==> config.mk <==
export PLATFORM = ihp-sg13g2
export DESIGN_NAME = quire_to_posit_4_0
export DESIGN_NICKNAME = d
export VERILOG_FILES = /design/src/rtl/quire_to_posit_4_0.sv
export SDC_FILE = /design/constraint.sdc
export NUM_CORES = 1
export LEC_CHECK = 0
export BUFFER_PORTS_ARGS = -buffer_cell sg13g2_buf_1
export CAP_MARGIN = 0
export CORE_MARGIN = 17
export CORE_UTILIZATION = 50
export CTS_BUF_LIST = sg13g2_buf_8
export CTS_CLUSTER_SIZE = 5
export DETAILED_ROUTE_END_ITERATION = 16
export PLACE_DENSITY_LB_ADDON = 0.25
export SYNTH_ARGS = -nofsm -noshare
export SYNTH_HDL_FRONTEND = slang
export SYNTH_SLANG_ARGS = --single-unit
==> constraint.sdc <==
create_clock -name clk -period 1.6 [get_ports clk]
set_clock_uncertainty 0.15 [all_clocks]
set_input_delay 0.08 -clock clk [delete_from_list [all_inputs] [get_ports clk]]
set_output_delay 0.08 -clock clk [all_outputs]
set_load 0.005 [all_outputs]
==> src/rtl/quire_to_posit_4_0.sv <==
// Quire-to-posit<4,0> converter: a 3-stage pipeline with a one-entry skid latch.
// It converts only end-of-window beats and counts the results it emits.
module quire_to_posit_4_0 #(
    parameter int LOG_NB_ACCUM = 10
) (
    input  logic                     clk,
    input  logic                     rst_n,
    output logic                     rtr_o,
    input  logic                     rts_i,
    input  logic                     sow_i,
    input  logic                     eow_i,
    input  logic [9+LOG_NB_ACCUM-1:0] data_i,
    input  logic                     NaR_i,
    input  logic                     rtr_i,
    output logic                     rts_o,
    output logic [3:0]               posit_o,
    output logic                     NaR_o,
    output logic [15:0]              count_o
);
    localparam int QW = 9 + LOG_NB_ACCUM;

    logic          process_en;
    logic          accept;
    logic          skid_full;
    logic          skid_eow;
    logic          skid_nar;
    logic [QW-1:0] skid_data;

    logic          in_valid;
    logic          in_eow;
    logic          in_nar;
    logic [QW-1:0] in_data;

    logic          s1_staged, s1_sign, s1_zero, s1_nar;
    logic [QW-1:0] s1_mag;
    logic          s2_staged, s2_sign, s2_zero, s2_nar;
    logic [2:0]    s2_code;
    logic [2:0]    code_d;
    logic [3:0]    posit_d;

    // sow only delimits windows upstream; nothing in this block depends on it.
    logic unused_sow;
    assign unused_sow = sow_i;

    assign process_en = rtr_i | ~rts_o;
    assign accept     = rts_i & rtr_o;

    // The latch, when full, always holds the oldest beat, so it feeds stage 1 first.
    assign in_valid = skid_full | accept;
    assign in_eow   = skid_full ? skid_eow  : eow_i;
    assign in_nar   = skid_full ? skid_nar  : NaR_i;
    assign in_data  = skid_full ? skid_data : data_i;

    // Round-to-nearest-even on the posit encoding; nonzero never rounds to zero.
    always_comb begin
        // NOTE: assign a default before any branch so no path leaves code_d unassigned (no latch).
        code_d = 3'd7;
        if      (s1_mag == '0)         code_d = 3'd0;
        else if (s1_mag <= QW'(5))     code_d = 3'd1;
        else if (s1_mag <= QW'(10))    code_d = 3'd2;
        else if (s1_mag <= QW'(13))    code_d = 3'd3;
        else if (s1_mag <= QW'(20))    code_d = 3'd4;
        else if (s1_mag <= QW'(27))    code_d = 3'd5;
        else if (s1_mag <= QW'(48))    code_d = 3'd6;
    end

    always_comb begin
        posit_d = s2_sign ? 4'(-{1'b0, s2_code}) : {1'b0, s2_code};
        if (s2_zero) posit_d = 4'b0000;
        if (s2_nar)  posit_d = 4'b1000;
    end

    // Control state and outputs: everything that must be known after reset.
    always_ff @(posedge clk) begin
        // NOTE: sequential state uses non-blocking assignments so all registers update together.
        if (!rst_n) begin
            rtr_o     <= 1'b0;
            skid_full <= 1'b0;
            s1_staged <= 1'b0;
            s2_staged <= 1'b0;
            rts_o     <= 1'b0;
            posit_o   <= 4'b0000;
            NaR_o     <= 1'b0;
            count_o   <= 16'd0;
        end else begin
            rtr_o <= process_en;
            if (process_en)
                skid_full <= 1'b0;
            else if (accept)
                skid_full <= 1'b1;
            if (process_en) begin
                s1_staged <= in_valid & in_eow;
                s2_staged <= s1_staged;
                rts_o     <= s2_staged;
                posit_o   <= posit_d;
                NaR_o     <= s2_nar;
            end
            if (rts_o && rtr_i)
                count_o <= count_o + 16'd1;
        end
    end

    // Payload registers: qualified by the staged bits, so they carry no reset.
    always_ff @(posedge clk) begin
        // NOTE: data storage is left unreset on purpose; the valid flags alone decide if it matters.
        if (!process_en && accept && !skid_full) begin
            skid_eow  <= eow_i;
            skid_nar  <= NaR_i;
            skid_data <= data_i;
        end
        if (process_en) begin
            s1_sign <= in_data[QW-1];
            s1_mag  <= in_data[QW-1] ? QW'(-in_data) : in_data;
            s1_zero <= (in_data == '0);
            s1_nar  <= in_nar;
            s2_sign <= s1_sign;
            s2_code <= code_d;
            s2_zero <= s1_zero;
            s2_nar  <= s1_nar;
        end
    end
endmodule

==> results.env, run 1 <==
STATUS='finished with violations'
FAILING_CHECKS='fanout limit'
CRITICAL_PATH_CLASS='register to register'
IO_PINS=49
FINAL_NET_COUNT=667
HTREE_LEVELS=4
HIGHEST_LAYER='Metal5'
FINAL-MAX-SLEW-VIOLATION-COUNT=0
FINAL.HOLD.WORST_SLACK_NS=0.0356
MAXIMUM_NUMBER_OF_PINS_ON_ONE_NET_BEFORE_GLOBAL_ROUTE_REPAIR=17
RR_WORST_DEPTH=8
IO_BUFFERS=47
WORST_HOLD_STARTPOINT='rtr_i'
CRITICAL_PATH_ARRIVAL_NS=1.44
FIRST_GLOBAL_VIAS=3727
SYN-CELL-AREA_MM2=0.00753
FLOORPLAN.TAPCELLS=0
AREA.SEQUENTIAL_MM2=0.00368
MAX_CLOCK_FREQ_GHz=0.661
HOLD_VIOL=0
ROUTE.FINAL.WIRE_LENGTH_UM=12900
DR_WL_METAL3_UM=5580
DESIGN_INTERNAL_POWER_mW=3.52
POST_DP_CELL_AREA_MM2=0.00849
P_SEQ_SHARE_PCT=63.3
TIMING.CRITICAL_PATH.FROM='skid_full'
NET-SWITCHING-POWER_mW=0.665
YOSYS_MOST_USED_DFF='dfrbpq_1'
CHIP_WIDTH_UM=157
NUM_VIAS=3531
TIMING.HOLD.WORST_ENDPOINT='count_o[1]'
AREA_OF_THE_DIE_MM2=0.0246
ANTENNADIODECOUNT=0
GRT_FIRST_PASS_WIRELENGTH_UM=22000
DP_WORST_SETUP_SLACK_NS=0.0593
WORST_MARGIN_SLEW_NS=0.208
CTS_TREE='done'
CLOCK-SINKS=75
PEAKVDDDROP_mV=9.67
TOP_AREA_CELLS_IN_THE_SYNTHESIZED_NETLIST='dfrbpq_1 (49%), mux2_1 (5.8%), a21oi_1 (4.8%), nor2_1 (4.3%), nand3_1 (3.7%)'
SYN_INST=450
AVGSYNTHCELLAREA_UM2=16.7
DRT_PRE_ANTENNA_ITERS=4
WORST_SKEW_PAIR.LATE_LATENCY_NS=0.22
AREA_LEADER_NETLIST='dfrbpq_1'
MOST_NUMEROUS_CELL_IN_THE_YOSYS_NETLIST='dfrbpq_1'
SETUP_SLACK_NS=0.0875
CTS_MAX_PATH_BUFFERS=2
SETUP_TNS_NS=0
COREAREA_MM2=0.0143
DRT-WIRELENGTH-PER-CELL_UM=20.1
ANT_NETS=0
GRT_ANTENNA_BEFORE_REPAIR=0
GROUTE.USAGE.OVERALL_PCT=7.66
CTS-BUFFERS-INSERTED=17
MULTI_INPUT_COMB_AREA_MM2=0.00342
ROUTE.DETAILED.VIAS_PER_INST=5.48
AREA_GROWTH_SYN_TO_LAYOUT_PCT=24.1
CP_DATA_REQUIRED_TIME_NS=1.53
FILLERINSTANCES=726
YS_WARN_COUNT=1
SYNTH.CELLS.MOST_FREQUENT='dfrbpq_1 (75), nor2_1 (45), a21oi_1 (40)'
GRT.OVERFLOW.TOTAL=0
CTS_ROOT_BUFFER='buf_8'
FINALPOWER_mW=4.19
FINAL_MIN_PERIOD_OVER_CLOCK_PERIOD_PCT=94.5
WHS_PATH_DEPTH=4
DP_CELLS=596
FINAL_AREA_MM2=0.00934
FIN_UTIL_PCT=65.1
YS_TYPES=34
DIEHEIGHT_UM=157
WIRELENGTH_METAL2_UM=7100
PWR_DENSITY_CELL_mW_PER_MM2=448
REG2REG_FROM='skid_full'
FINAL-INSTANCE-COUNT-EXCL-FILL=644
NETSWITCHINGFRACTION_PCT=15.9
ENDPOINT_OF_THE_WORST_REGISTER_TO_REGISTER_PATH='s1_mag[14]'
LEAKAGE_nW=364
COMBPWRFRAC_PCT=6.4
START_KIND='register'
POSTSYNTHREGISTERBITS=75
SLEW-LIMIT-HEADROOM_PCT=91.7
MAX_FANOUT_VIOLATION_COUNT=1
CLOCK_POWER_SHARE_PCT=30.3
POST-ROUTE-MIN-PERIOD_NS=1.51
DR_WL_METAL4_UM=231
DETAILED_PLACEMENT_HPWL_UM=9900
HOLDCRITPATHCLASS='input pin to register'
FINAL_LAYOUT_SIZE_SUFFIX_GT1_SHARE_PCT=6.06
SYNTH_SEQ_AREA_SHARE_PCT=48.8
SETUP_VIOL_COUNT_FINAL=0
DRC_ERRORS=0
INITIAL_CORE_UTIL_PCT=52.5
FINALWEIGHTEDCONGESTION=0.479
REGISTER_CLOCK_PIN_SLEW_ON_THE_REPORTED_WORST_SETUP_AND_HOLD_PATHS_NS=0.03
R2R_SETUP_SLACK_NS=0.09
FP-ROW-COUNT=31
INITIALDRTVIOLATIONCOUNT=216
CRITICAL_PATH.ENDPOINT_TYPE='register'
SYNTH_LARGEST_TYPE_AREA_FRACTION_PCT=48.8
MAX_CAP_VIOLATIONS=0
CRITICAL_PATH_PEAK_FANOUT=8
[per-layer routing]
metal	vias to the layer above	GRT usage [%]
Metal3	52	12.1
Metal5	-	0
Metal2	1536	19.3
Metal1	1941	-
Metal4	2	0
[worst max-delay path: stages, from the launching register on]
cell and delay, ns:
dfrbpq_2 0.22, buf_8 0.10, buf_2 0.09, nor3_1 0.19
a21oi_1 0.11, buf_1 0.14, nor2_1 0.12, nand3_1 0.11
a221oi_1 0.15
[worst max path at each step]
stage                  to  slack [ns]  cells past startpoint
6_report       s1_mag[14]        0.09                      8
5_1_grt        s1_mag[14]      -0.003                      8
4_1_cts        s1_mag[14]        0.04                      6
3_5_place_dp   s1_mag[14]        0.06                      8
3_3_place_gp   s1_mag[14]        0.08                      8
2_1_floorplan  s1_mag[14]        0.22                      8
[power by group through the flow]
stage	logic (mW)	registers (mW)	clock network (mW)
finish	0.268	2.65	1.27
global route	0.303	2.66	1.38
CTS	0.263	2.65	1.30
detailed placement	0.227	2.68	0
global placement	0.220	2.67	0
floorplan	0.163	2.66	0
[cell type report]
type,instances,share of cell area [%]
sequential,75,39.3
inverter,19,1.11
clock buffer,17,4.29
multi-input combinational,328,36.6
clock inverter,5,0.291
timing repair buffer,125,12.5
tie,75,5.83
[kinds of logic after synthesis]
group	after synthesis	share of synthesized area (%)
other	1	0.0964
DFF	75	48.8
xor gates and xnor gates	22	4.24
buffers and inverters	46	5.95
muxes	25	6.05
and+or+nand+nor	195	23.2
AOI/OAI and AO/OA	86	11.6
[what timing repair did]
action / in CTS / in global routing
gates resized for setup: 0 / 5
endpoints found under the hold margin: 27 / 0
hold buffers: 23 / 0
setup endpoints to repair: 0 / 12
setup buffers: 0 / 4
[layout by cell type, fill, tap and decap left out, types with 6 or more instances in the layout]
cell type / instances
inv_1: 24
buf_2: 9
nand4_1: 7
nand2b_1: 9
nor3_1: 22
tiehi: 75
a22oi_1: 6
buf_1: 90
and4_1: 6
nor2_1: 45
xor2_1: 11
dlygate4sd3_1: 23
o21ai_1: 20
nand2_1: 30
and2_1: 18
a21oi_1: 40
dfrbpq_1: 74
mux2_1: 24
a221oi_1: 7
buf_8: 19
a21o_1: 13
xnor2_1: 11
nand3_1: 31
[registers in the layout, summed over array words and instances, names as in the netlist]
register,count
s1_mag,19
skid_data,19
count_o,16
posit_o,4
s2_code,3
NaR_o,1
rtr_o,1
rts_o,1
s1_nar,1
s1_sign,1
s1_staged,1
s1_zero,1
s2_nar,1
s2_sign,1
s2_staged,1
s2_zero,1
skid_eow,1
skid_full,1
skid_nar,1
Power figures use the tool's default switching activity.
==> run 2: changes to the inputs <==
--- a/config.mk
+++ b/config.mk
@@ -5,14 +5,14 @@
 export SDC_FILE = /design/constraint.sdc
 export NUM_CORES = 1
 export LEC_CHECK = 0
-export BUFFER_PORTS_ARGS = -buffer_cell sg13g2_buf_1
 export CAP_MARGIN = 0
 export CORE_MARGIN = 17
 export CORE_UTILIZATION = 50
 export CTS_BUF_LIST = sg13g2_buf_8
 export CTS_CLUSTER_SIZE = 5
 export DETAILED_ROUTE_END_ITERATION = 16
-export PLACE_DENSITY_LB_ADDON = 0.25
+export DONT_BUFFER_PORTS = 1
+export PLACE_DENSITY_LB_ADDON = 0.2
 export SYNTH_ARGS = -nofsm -noshare
 export SYNTH_HDL_FRONTEND = slang
 export SYNTH_SLANG_ARGS = --single-unit
==> run 2 against run 1 <==
Compared with the run above:
- the flow still finishes with violations (fanout limit)
- critical path depth down 1
- first-iteration DRC count down 22%
- largest cell class unchanged
- setup slack better by 0.010 ns
- hold slack worse by 0.034 ns
- wire length down 0.35%
- final cell count down 6.8%
- register-to-register slack about the same
- critical path type unchanged
- clock power about the same
- final area down 3.5%
==> results.env, run 2 (synthesis gave the netlist of run 1 again) <==
STATUS='finished with violations'  # unchanged
FAILING_CHECKS='fanout limit'  # unchanged
CHIP_WIDTH_UM=157  # unchanged
HTREE_LEVELS=4  # unchanged
REGISTER_CLOCK_PIN_SLEW_ON_THE_REPORTED_WORST_SETUP_AND_HOLD_PATHS_NS=0.03  # about the same
AREA_GROWTH_SYN_TO_LAYOUT_PCT=19.7  # was 24.1%
FLOORPLAN.TAPCELLS=0  # unchanged
FINAL-MAX-SLEW-VIOLATION-COUNT=0  # unchanged
PEAKVDDDROP_mV=34.4  # was 9.67 mV
GRT_ANTENNA_BEFORE_REPAIR=0  # unchanged
CRITICAL_PATH_ARRIVAL_NS=1.45  # was 1.44 ns
ROUTE.DETAILED.VIAS_PER_INST=5.71  # was 5.48
MAX_CLOCK_FREQ_GHz=0.666  # was 0.661 GHz
SETUP_TNS_NS=0  # unchanged
FILLERINSTANCES=742  # was 726
FINAL_NET_COUNT=623  # was 667
FINAL_MIN_PERIOD_OVER_CLOCK_PERIOD_PCT=93.9  # was 94.5%
COREAREA_MM2=0.0143  # unchanged
CRITICAL_PATH_PEAK_FANOUT=8  # unchanged
FINAL-INSTANCE-COUNT-EXCL-FILL=600  # was 644
CRITICAL_PATH_CLASS='register to register'  # unchanged
CTS_MAX_PATH_BUFFERS=2  # unchanged
DIEHEIGHT_UM=157  # unchanged
NETSWITCHINGFRACTION_PCT=16.0  # was 15.9%
DP_CELLS=553  # was 596
WORST-PATH-STAGES=7  # was 8
WORST_SKEW_PAIR.LATE_LATENCY_NS=0.23  # was 0.22 ns
AREA_OF_THE_DIE_MM2=0.0246  # unchanged
CP.BUFFERS_INVERTERS=3  # unchanged
FIN_UTIL_PCT=62.8  # was 65.1%
R2R_SETUP_SLACK_NS=0.1  # was 0.09 ns
LEAKAGE_nW=380  # was 364 nW
TIMING.CRITICAL_PATH.FROM='skid_full'  # unchanged
CTS-BUFFERS-INSERTED=17  # unchanged
START_KIND='register'  # unchanged
RR_WORST_DEPTH=7  # was 8
CTS_ROOT_BUFFER='buf_8'  # unchanged
IO_BUFFERS=0  # was 47
DRT-WIRELENGTH-PER-CELL_UM=21.5  # was 20.1 um
DRT_PRE_ANTENNA_ITERS=4  # unchanged
DR_WL_METAL4_UM=199  # was 231 um
WORST_PATH_LARGEST_CELL_DELAY_NS=0.23  # was 0.22 ns
LARGESTREGISTERS='s1_mag: 19 flops, skid_data: 19 flops, count_o: 16 flops'  # unchanged
FINAL_CELL_MIX='tiehi (75), dfrbpq_1 (74), nor2_1 (45), buf_1 (44), a21oi_1 (40)'  # was buf_1 (90), tiehi (75), dfrbpq_1 (74), nor2_1 (45), a21oi_1 (40)
IO_PINS=49  # unchanged
REG2REG_FROM='skid_full'  # unchanged
WORST_MARGIN_SLEW_NS=0.239  # was 0.208 ns
COMBPWRFRAC_PCT=5.8  # was 6.4%
WORST_SETUP_PATH_ENDPOINT='s1_mag[18]'  # was s1_mag[14]
FIRST_GLOBAL_VIAS=3548  # was 3727
INITIALDRTVIOLATIONCOUNT=169  # was 216
DETAILED_PLACEMENT_HPWL_UM=9860  # was 9900 um
NUM_VIAS=3425  # was 3531
MAX_FANOUT_VIOLATION_COUNT=1  # unchanged
DRC_ERRORS=0  # unchanged
ENDPOINT_OF_THE_WORST_REGISTER_TO_REGISTER_PATH='s1_mag[18]'  # was s1_mag[14]
SLEW-LIMIT-HEADROOM_PCT=90.5  # was 91.7%
FP-ROW-COUNT=31  # unchanged
GRT.OVERFLOW.TOTAL=0  # unchanged
ANT_NETS=0  # unchanged
CRITICAL_PATH.SLOWEST_CELL='dfrbpq_2'  # unchanged
NET-SWITCHING-POWER_mW=0.669  # was 0.665 mW
POST-ROUTE-MIN-PERIOD_NS=1.50  # was 1.51 ns
ROUTE.FINAL.WIRE_LENGTH_UM=12900  # about the same
FINALWEIGHTEDCONGESTION=0.468  # was 0.479
CP_DATA_REQUIRED_TIME_NS=1.54  # was 1.53 ns
GROUTE.USAGE.OVERALL_PCT=7.55  # was 7.66%
MAX_CAP_VIOLATIONS=0  # unchanged
ANTENNADIODECOUNT=0  # unchanged
HOLDCRITPATHCLASS='input pin to register'  # unchanged
CP_CELL_SEQUENCE='buf_8 -> buf_2 -> nor3_1 -> inv_1 -> a221oi_1 -> nand3_1 -> o21ai_1'  # was buf_8 -> buf_2 -> nor3_1 -> a21oi_1 -> buf_1 -> nor2_1 -> nand3_1 -> a221oi_1
GRT_SETUP_UNREPAIRED='false'
FINAL_LAYOUT_SIZE_SUFFIX_GT1_SHARE_PCT=6.33  # was 6.06%
WIRELENGTH_METAL2_UM=6840  # was 7100 um
DESIGN_INTERNAL_POWER_mW=3.52  # about the same
HOLD_VIOL=0  # unchanged
GRT_FIRST_PASS_WIRELENGTH_UM=21400  # was 22000 um
SETUP_VIOL_COUNT_FINAL=0  # unchanged
DR_WL_METAL3_UM=5830  # was 5580 um
CLOCK-SINKS=75  # unchanged
CLOCK_POWER_SHARE_PCT=30.7  # was 30.3%
FINAL_COMMON_CELL='tiehi'  # was buf_1
CTS_TREE='done'  # unchanged
INITIAL_CORE_UTIL_PCT=52.5  # unchanged
P_SEQ_SHARE_PCT=63.5  # was 63.3%
MAXIMUM_NUMBER_OF_PINS_ON_ONE_NET_BEFORE_GLOBAL_ROUTE_REPAIR=17  # unchanged
CRITICAL_PATH.ENDPOINT_TYPE='register'  # unchanged
PWR_DENSITY_CELL_mW_PER_MM2=464  # was 448 mW/mm2
CRIT_PATH_MAX_DELAY_FAMILY='simple AND/OR/NAND/NOR gates'  # unchanged
[run 2: cell count changes in the layout (fill, tap and decap cells not counted), sizes merged]
cell         before  now
dlygate4sd3      23   24
buf             119   74
[run 2: power by group through the flow]
stage / Combinational [mW] / Sequential, mW / Clock, mW
after floorplan: 0.163 / 2.66 / 0
after global placement: 0.190 / 2.67 / 0
after detailed placement: 0.198 / 2.68 / 0
after CTS: 0.241 / 2.66 / 1.32
after global routing: 0.277 / 2.66 / 1.40
final: 0.244 / 2.66 / 1.28
[run 2: routing by layer]
layer	global-route usage (%)	up-vias	part of all wire (%)
Metal5	0	-	0.19
Metal4	0	5	1.5
Metal3	12.4	59	45
Metal2	18.5	1519	53
Metal1	-	1842	-
[run 2: cell type report]
type | count | area, um2 | share of cell area, %
multi-input combinational | 328 | 3400 | 37.7
clock buffer | 17 | 401 | 4.45
tie | 75 | 544 | 6.04
timing repair buffer | 81 | 864 | 9.58
clock inverter | 5 | 27.2 | 0.302
sequential | 75 | 3680 | 40.8
inverter | 19 | 103 | 1.15
[run 2: repair_timing]
| action | CTS | global route |
|---|---|---|
| setup buffers | 0 | 1 |
| hold buffers | 24 | 0 |
| setup endpoints to repair | 0 | 13 |
| hold endpoints to repair | 44 | 0 |
| gates resized for setup | 0 | 3 |
[run 2: stage by stage]
stage | total power, mW | cell area (um2) | hold WS [ns] | worst slack [ns]
6_report | 4.18 | 9010 | 0.00207 | 0.0979
5_1_grt | 4.34 | 9010 | 0.00445 | 0.00209
4_1_cts | 4.21 | 9000 | 0.00141 | 0.0223
3_5_place_dp | 2.88 | 8180 | 0.0235 | 0.0339
3_3_place_gp | 2.87 | 8180 | 0.0224 | 0.0453
2_1_floorplan | 2.83 | 8070 | 0.0146 | 0.219
[run 2: how the worst min path moves through the flow]
stage | startpoint | to | slack (ns) | cells after the start
2_1_floorplan | rst_n | rts_o | 0.01 | 2
3_3_place_gp | rst_n | rts_o | 0.02 | 2
3_5_place_dp | rst_n | posit_o[3] | 0.02 | 2
4_1_cts | data_i[9] | s1_mag[9] | 0.001 | 4
5_1_grt | data_i[0] | s1_mag[3] | 0.004 | 5
6_report | data_i[9] | s1_mag[9] | 0.002 | 4
[run 2: worst register-to-register path, stage delays in order (launching register included)]
cell	delay [ns]
dfrbpq_2	0.23
buf_8	0.11
buf_2	0.11
nor3_1	0.18
inv_1	0.06
a221oi_1	0.22
nand3_1	0.19
o21ai_1	0.12
==> run 3: changes to the inputs <==
--- a/config.mk
+++ b/config.mk
@@ -12,7 +12,7 @@
 export CTS_CLUSTER_SIZE = 5
 export DETAILED_ROUTE_END_ITERATION = 16
 export DONT_BUFFER_PORTS = 1
-export PLACE_DENSITY_LB_ADDON = 0.2
+export PLACE_DENSITY = 0.67
 export SYNTH_ARGS = -nofsm -noshare
 export SYNTH_HDL_FRONTEND = slang
 export SYNTH_SLANG_ARGS = --single-unit
==> run 3 against run 2 <==
Compared with the run above:
- the run still ends with fanout limit unresolved
- wire length is 1.5% higher
- sequential share of layout area hardly changed
- first-iteration DRC count is 23% higher
- largest power group unchanged
- combinational power hardly changed
- clock power hardly changed
==> results.env, run 3 (synthesis gave the netlist of run 1 again) <==
MAX_FANOUT_VIOLATION_COUNT=1  # unchanged
CTS_ROOT_BUFFER='buf_8'  # unchanged
CTS-BUFFERS-INSERTED=17  # unchanged
CRITICAL_PATH_PEAK_FANOUT=7  # was 8
POST-ROUTE-MIN-PERIOD_NS=1.51  # was 1.50 ns
RR_WORST_DEPTH=8  # was 7
CTS_TREE='done'  # unchanged
FINALWEIGHTEDCONGESTION=0.479  # was 0.468
NUM_VIAS=3386  # was 3425
CP_DATA_REQUIRED_TIME_NS=1.54  # about the same
NET-SWITCHING-POWER_mW=0.664  # was 0.669 mW
SETUP_VIOL_COUNT_FINAL=0  # unchanged
COREAREA_MM2=0.0143  # unchanged
DRT_PRE_ANTENNA_ITERS=4  # unchanged
GRT.OVERFLOW.TOTAL=0  # unchanged
GRT_SETUP_UNREPAIRED='true'  # was false
STATUS='finished with violations'  # unchanged
CTS_MAX_PATH_BUFFERS=2  # unchanged
DP_CELLS=549  # was 553
DETAILED_PLACEMENT_HPWL_UM=9870  # was 9860 um
HOLDCRITPATHCLASS='input pin to register'  # unchanged
CLOCK_POWER_SHARE_PCT=30.6  # was 30.7%
GRT_ANTENNA_BEFORE_REPAIR=0  # unchanged
DRC_ERRORS=0  # unchanged
ANT_NETS=0  # unchanged
COMBPWRFRAC_PCT=5.9  # was 5.8%
DIEHEIGHT_UM=157  # unchanged
DESIGN_INTERNAL_POWER_mW=3.52  # about the same
HOLD_VIOL=0  # unchanged
ROUTE.FINAL.WIRE_LENGTH_UM=13100  # was 12900 um
MAX_CLOCK_FREQ_GHz=0.662  # was 0.666 GHz
INITIALDRTVIOLATIONCOUNT=208  # was 169
CRITICAL_PATH_CLASS='register to register'  # unchanged
ROUTE.DETAILED.VIAS_PER_INST=5.66  # was 5.71
PEAKVDDDROP_mV=7.90  # was 34.4 mV
REGISTER_CLOCK_PIN_SLEW_ON_THE_REPORTED_WORST_SETUP_AND_HOLD_PATHS_NS=0.03  # about the same
TIMING.HOLD.WORST_ENDPOINT='s1_mag[9]'  # unchanged
INITIAL_CORE_UTIL_PCT=52.5  # unchanged
IO_BUFFERS=0  # unchanged
LARGESTREGISTERS='s1_mag: 19 flops, skid_data: 19 flops, count_o: 16 flops'  # unchanged
MAX_CAP_VIOLATIONS=0  # unchanged
WORST_SKEW_PAIR.LATE_LATENCY_NS=0.23  # about the same
FIN_UTIL_PCT=62.9  # was 62.8%
SETUP_SLACK_NS=0.0898  # was 0.0979 ns
FINAL-INSTANCE-COUNT-EXCL-FILL=598  # was 600
FINAL_MIN_PERIOD_OVER_CLOCK_PERIOD_PCT=94.4  # was 93.9%
CLOCK-SINKS=75  # unchanged
WORST_MARGIN_SLEW_NS=0.266  # was 0.239 ns
CRITICAL_PATH.ENDPOINT_TYPE='register'  # unchanged
LEAKAGE_nW=381  # was 380 nW
DRT-WIRELENGTH-PER-CELL_UM=21.9  # was 21.5 um
GROUTE.USAGE.OVERALL_PCT=7.60  # was 7.55%
MAXIMUM_NUMBER_OF_PINS_ON_ONE_NET_BEFORE_GLOBAL_ROUTE_REPAIR=17  # unchanged
ANTENNADIODECOUNT=0  # unchanged
FINAL_NET_COUNT=621  # was 623
WHS_PATH_DEPTH=4  # unchanged
GRT_FIRST_PASS_WIRELENGTH_UM=21600  # was 21400 um
FINAL.HOLD.WORST_SLACK_NS=0.00176  # was 0.00207 ns
FAILING_CHECKS='fanout limit'  # unchanged
NETSWITCHINGFRACTION_PCT=15.9  # was 16.0%
FINAL_LAYOUT_SIZE_SUFFIX_GT1_SHARE_PCT=6.35  # was 6.33%
FINAL_CELL_MIX='tiehi (75), dfrbpq_1 (74), nor2_1 (45), buf_1 (44), a21oi_1 (40)'  # unchanged
SLEW-LIMIT-HEADROOM_PCT=89.4  # was 90.5%
FIRST_GLOBAL_VIAS=3491  # was 3548
P_SEQ_SHARE_PCT=63.5  # about the same
FINAL-MAX-SLEW-VIOLATION-COUNT=0  # unchanged
REG2REG_FROM='skid_full'  # unchanged
HTREE_LEVELS=4  # unchanged
CRITICAL_PATH_ARRIVAL_NS=1.45  # about the same
WORST_HOLD_STARTPOINT='data_i[9]'  # unchanged
FLOORPLAN.TAPCELLS=0  # unchanged
CHIP_WIDTH_UM=157  # unchanged
FP-ROW-COUNT=31  # unchanged
R2R_SETUP_SLACK_NS=0.09  # was 0.1 ns
PWR_DENSITY_CELL_mW_PER_MM2=464  # about the same
START_KIND='register'  # unchanged
FINAL_COMMON_CELL='tiehi'  # unchanged
IO_PINS=49  # unchanged
ENDPOINT_OF_THE_WORST_REGISTER_TO_REGISTER_PATH='s1_mag[14]'  # was s1_mag[18]
DP_WORST_SETUP_SLACK_NS=0.0321  # was 0.0339 ns
AREA_GROWTH_SYN_TO_LAYOUT_PCT=19.8  # was 19.7%
AREA_OF_THE_DIE_MM2=0.0246  # unchanged
-- run 3: changes by cell type in the layout (fill, tap and decap cells not counted), sizes merged --
cell  delta
buf      -2
-- run 3: final cells by class --
class	count	area, um2
sequential	75	3680
timing repair buffer	79	865
clock inverter	5	27.2
inverter	19	103
tie	75	544
clock buffer	17	401
multi-input combinational	328	3400
fill	732	5330
-- run 3: layer usage --
layer	vias up	GRT usage, %	routed length [um]
Metal5	-	0	8
Metal4	2	0.0922	277
Metal3	48	11.9	5700
Metal2	1482	19.2	7100
Metal1	1854	-	-
-- run 3: repair_timing --
action	CTS	global route
setup buffers	0	3
hold buffers	24	0
gates resized for setup	0	7
setup endpoints to repair	0	21
endpoints found under the hold margin	45	0
-- run 3: how the worst max path moves through the flow --
stage               from    endpoint  cells after the start
6_report       skid_full  s1_mag[14]                      8
5_1_grt        skid_full     s1_zero                      8
4_1_cts        skid_full  s1_mag[10]                      8
3_5_place_dp   skid_full  s1_mag[11]                      8
3_3_place_gp   skid_full  s1_mag[10]                      8
2_1_floorplan  skid_full  s1_mag[14]                      8
-- run 3: power groups by stage --
stage / Combinational, mW / Sequential [mW] / Clock (mW)
6_report: 0.246 / 2.65 / 1.28
5_1_grt: 0.280 / 2.66 / 1.38
4_1_cts: 0.240 / 2.65 / 1.31
3_5_place_dp: 0.197 / 2.68 / 0
3_3_place_gp: 0.192 / 2.67 / 0
2_1_floorplan: 0.163 / 2.66 / 0
-- run 3: through the flow --
stage	cell area (um2)	TNS (ns)	power [mW]
floorplan	8070	0	2.83
global placement	8160	0	2.87
detailed placement	8160	0	2.87
CTS	8980	0	4.20
global route	9020	-0.0268	4.32
finish	9020	0	4.18
-- run 3: worst max-delay path, stage by stage (launching register included) --
cell	delay [ns]
dfrbpq_2	0.20
buf_4	0.09
nor4_2	0.20
nand2b_2	0.10
a221oi_1	0.18
buf_4	0.16
buf_1	0.11
a21o_1	0.12
a221oi_1	0.08
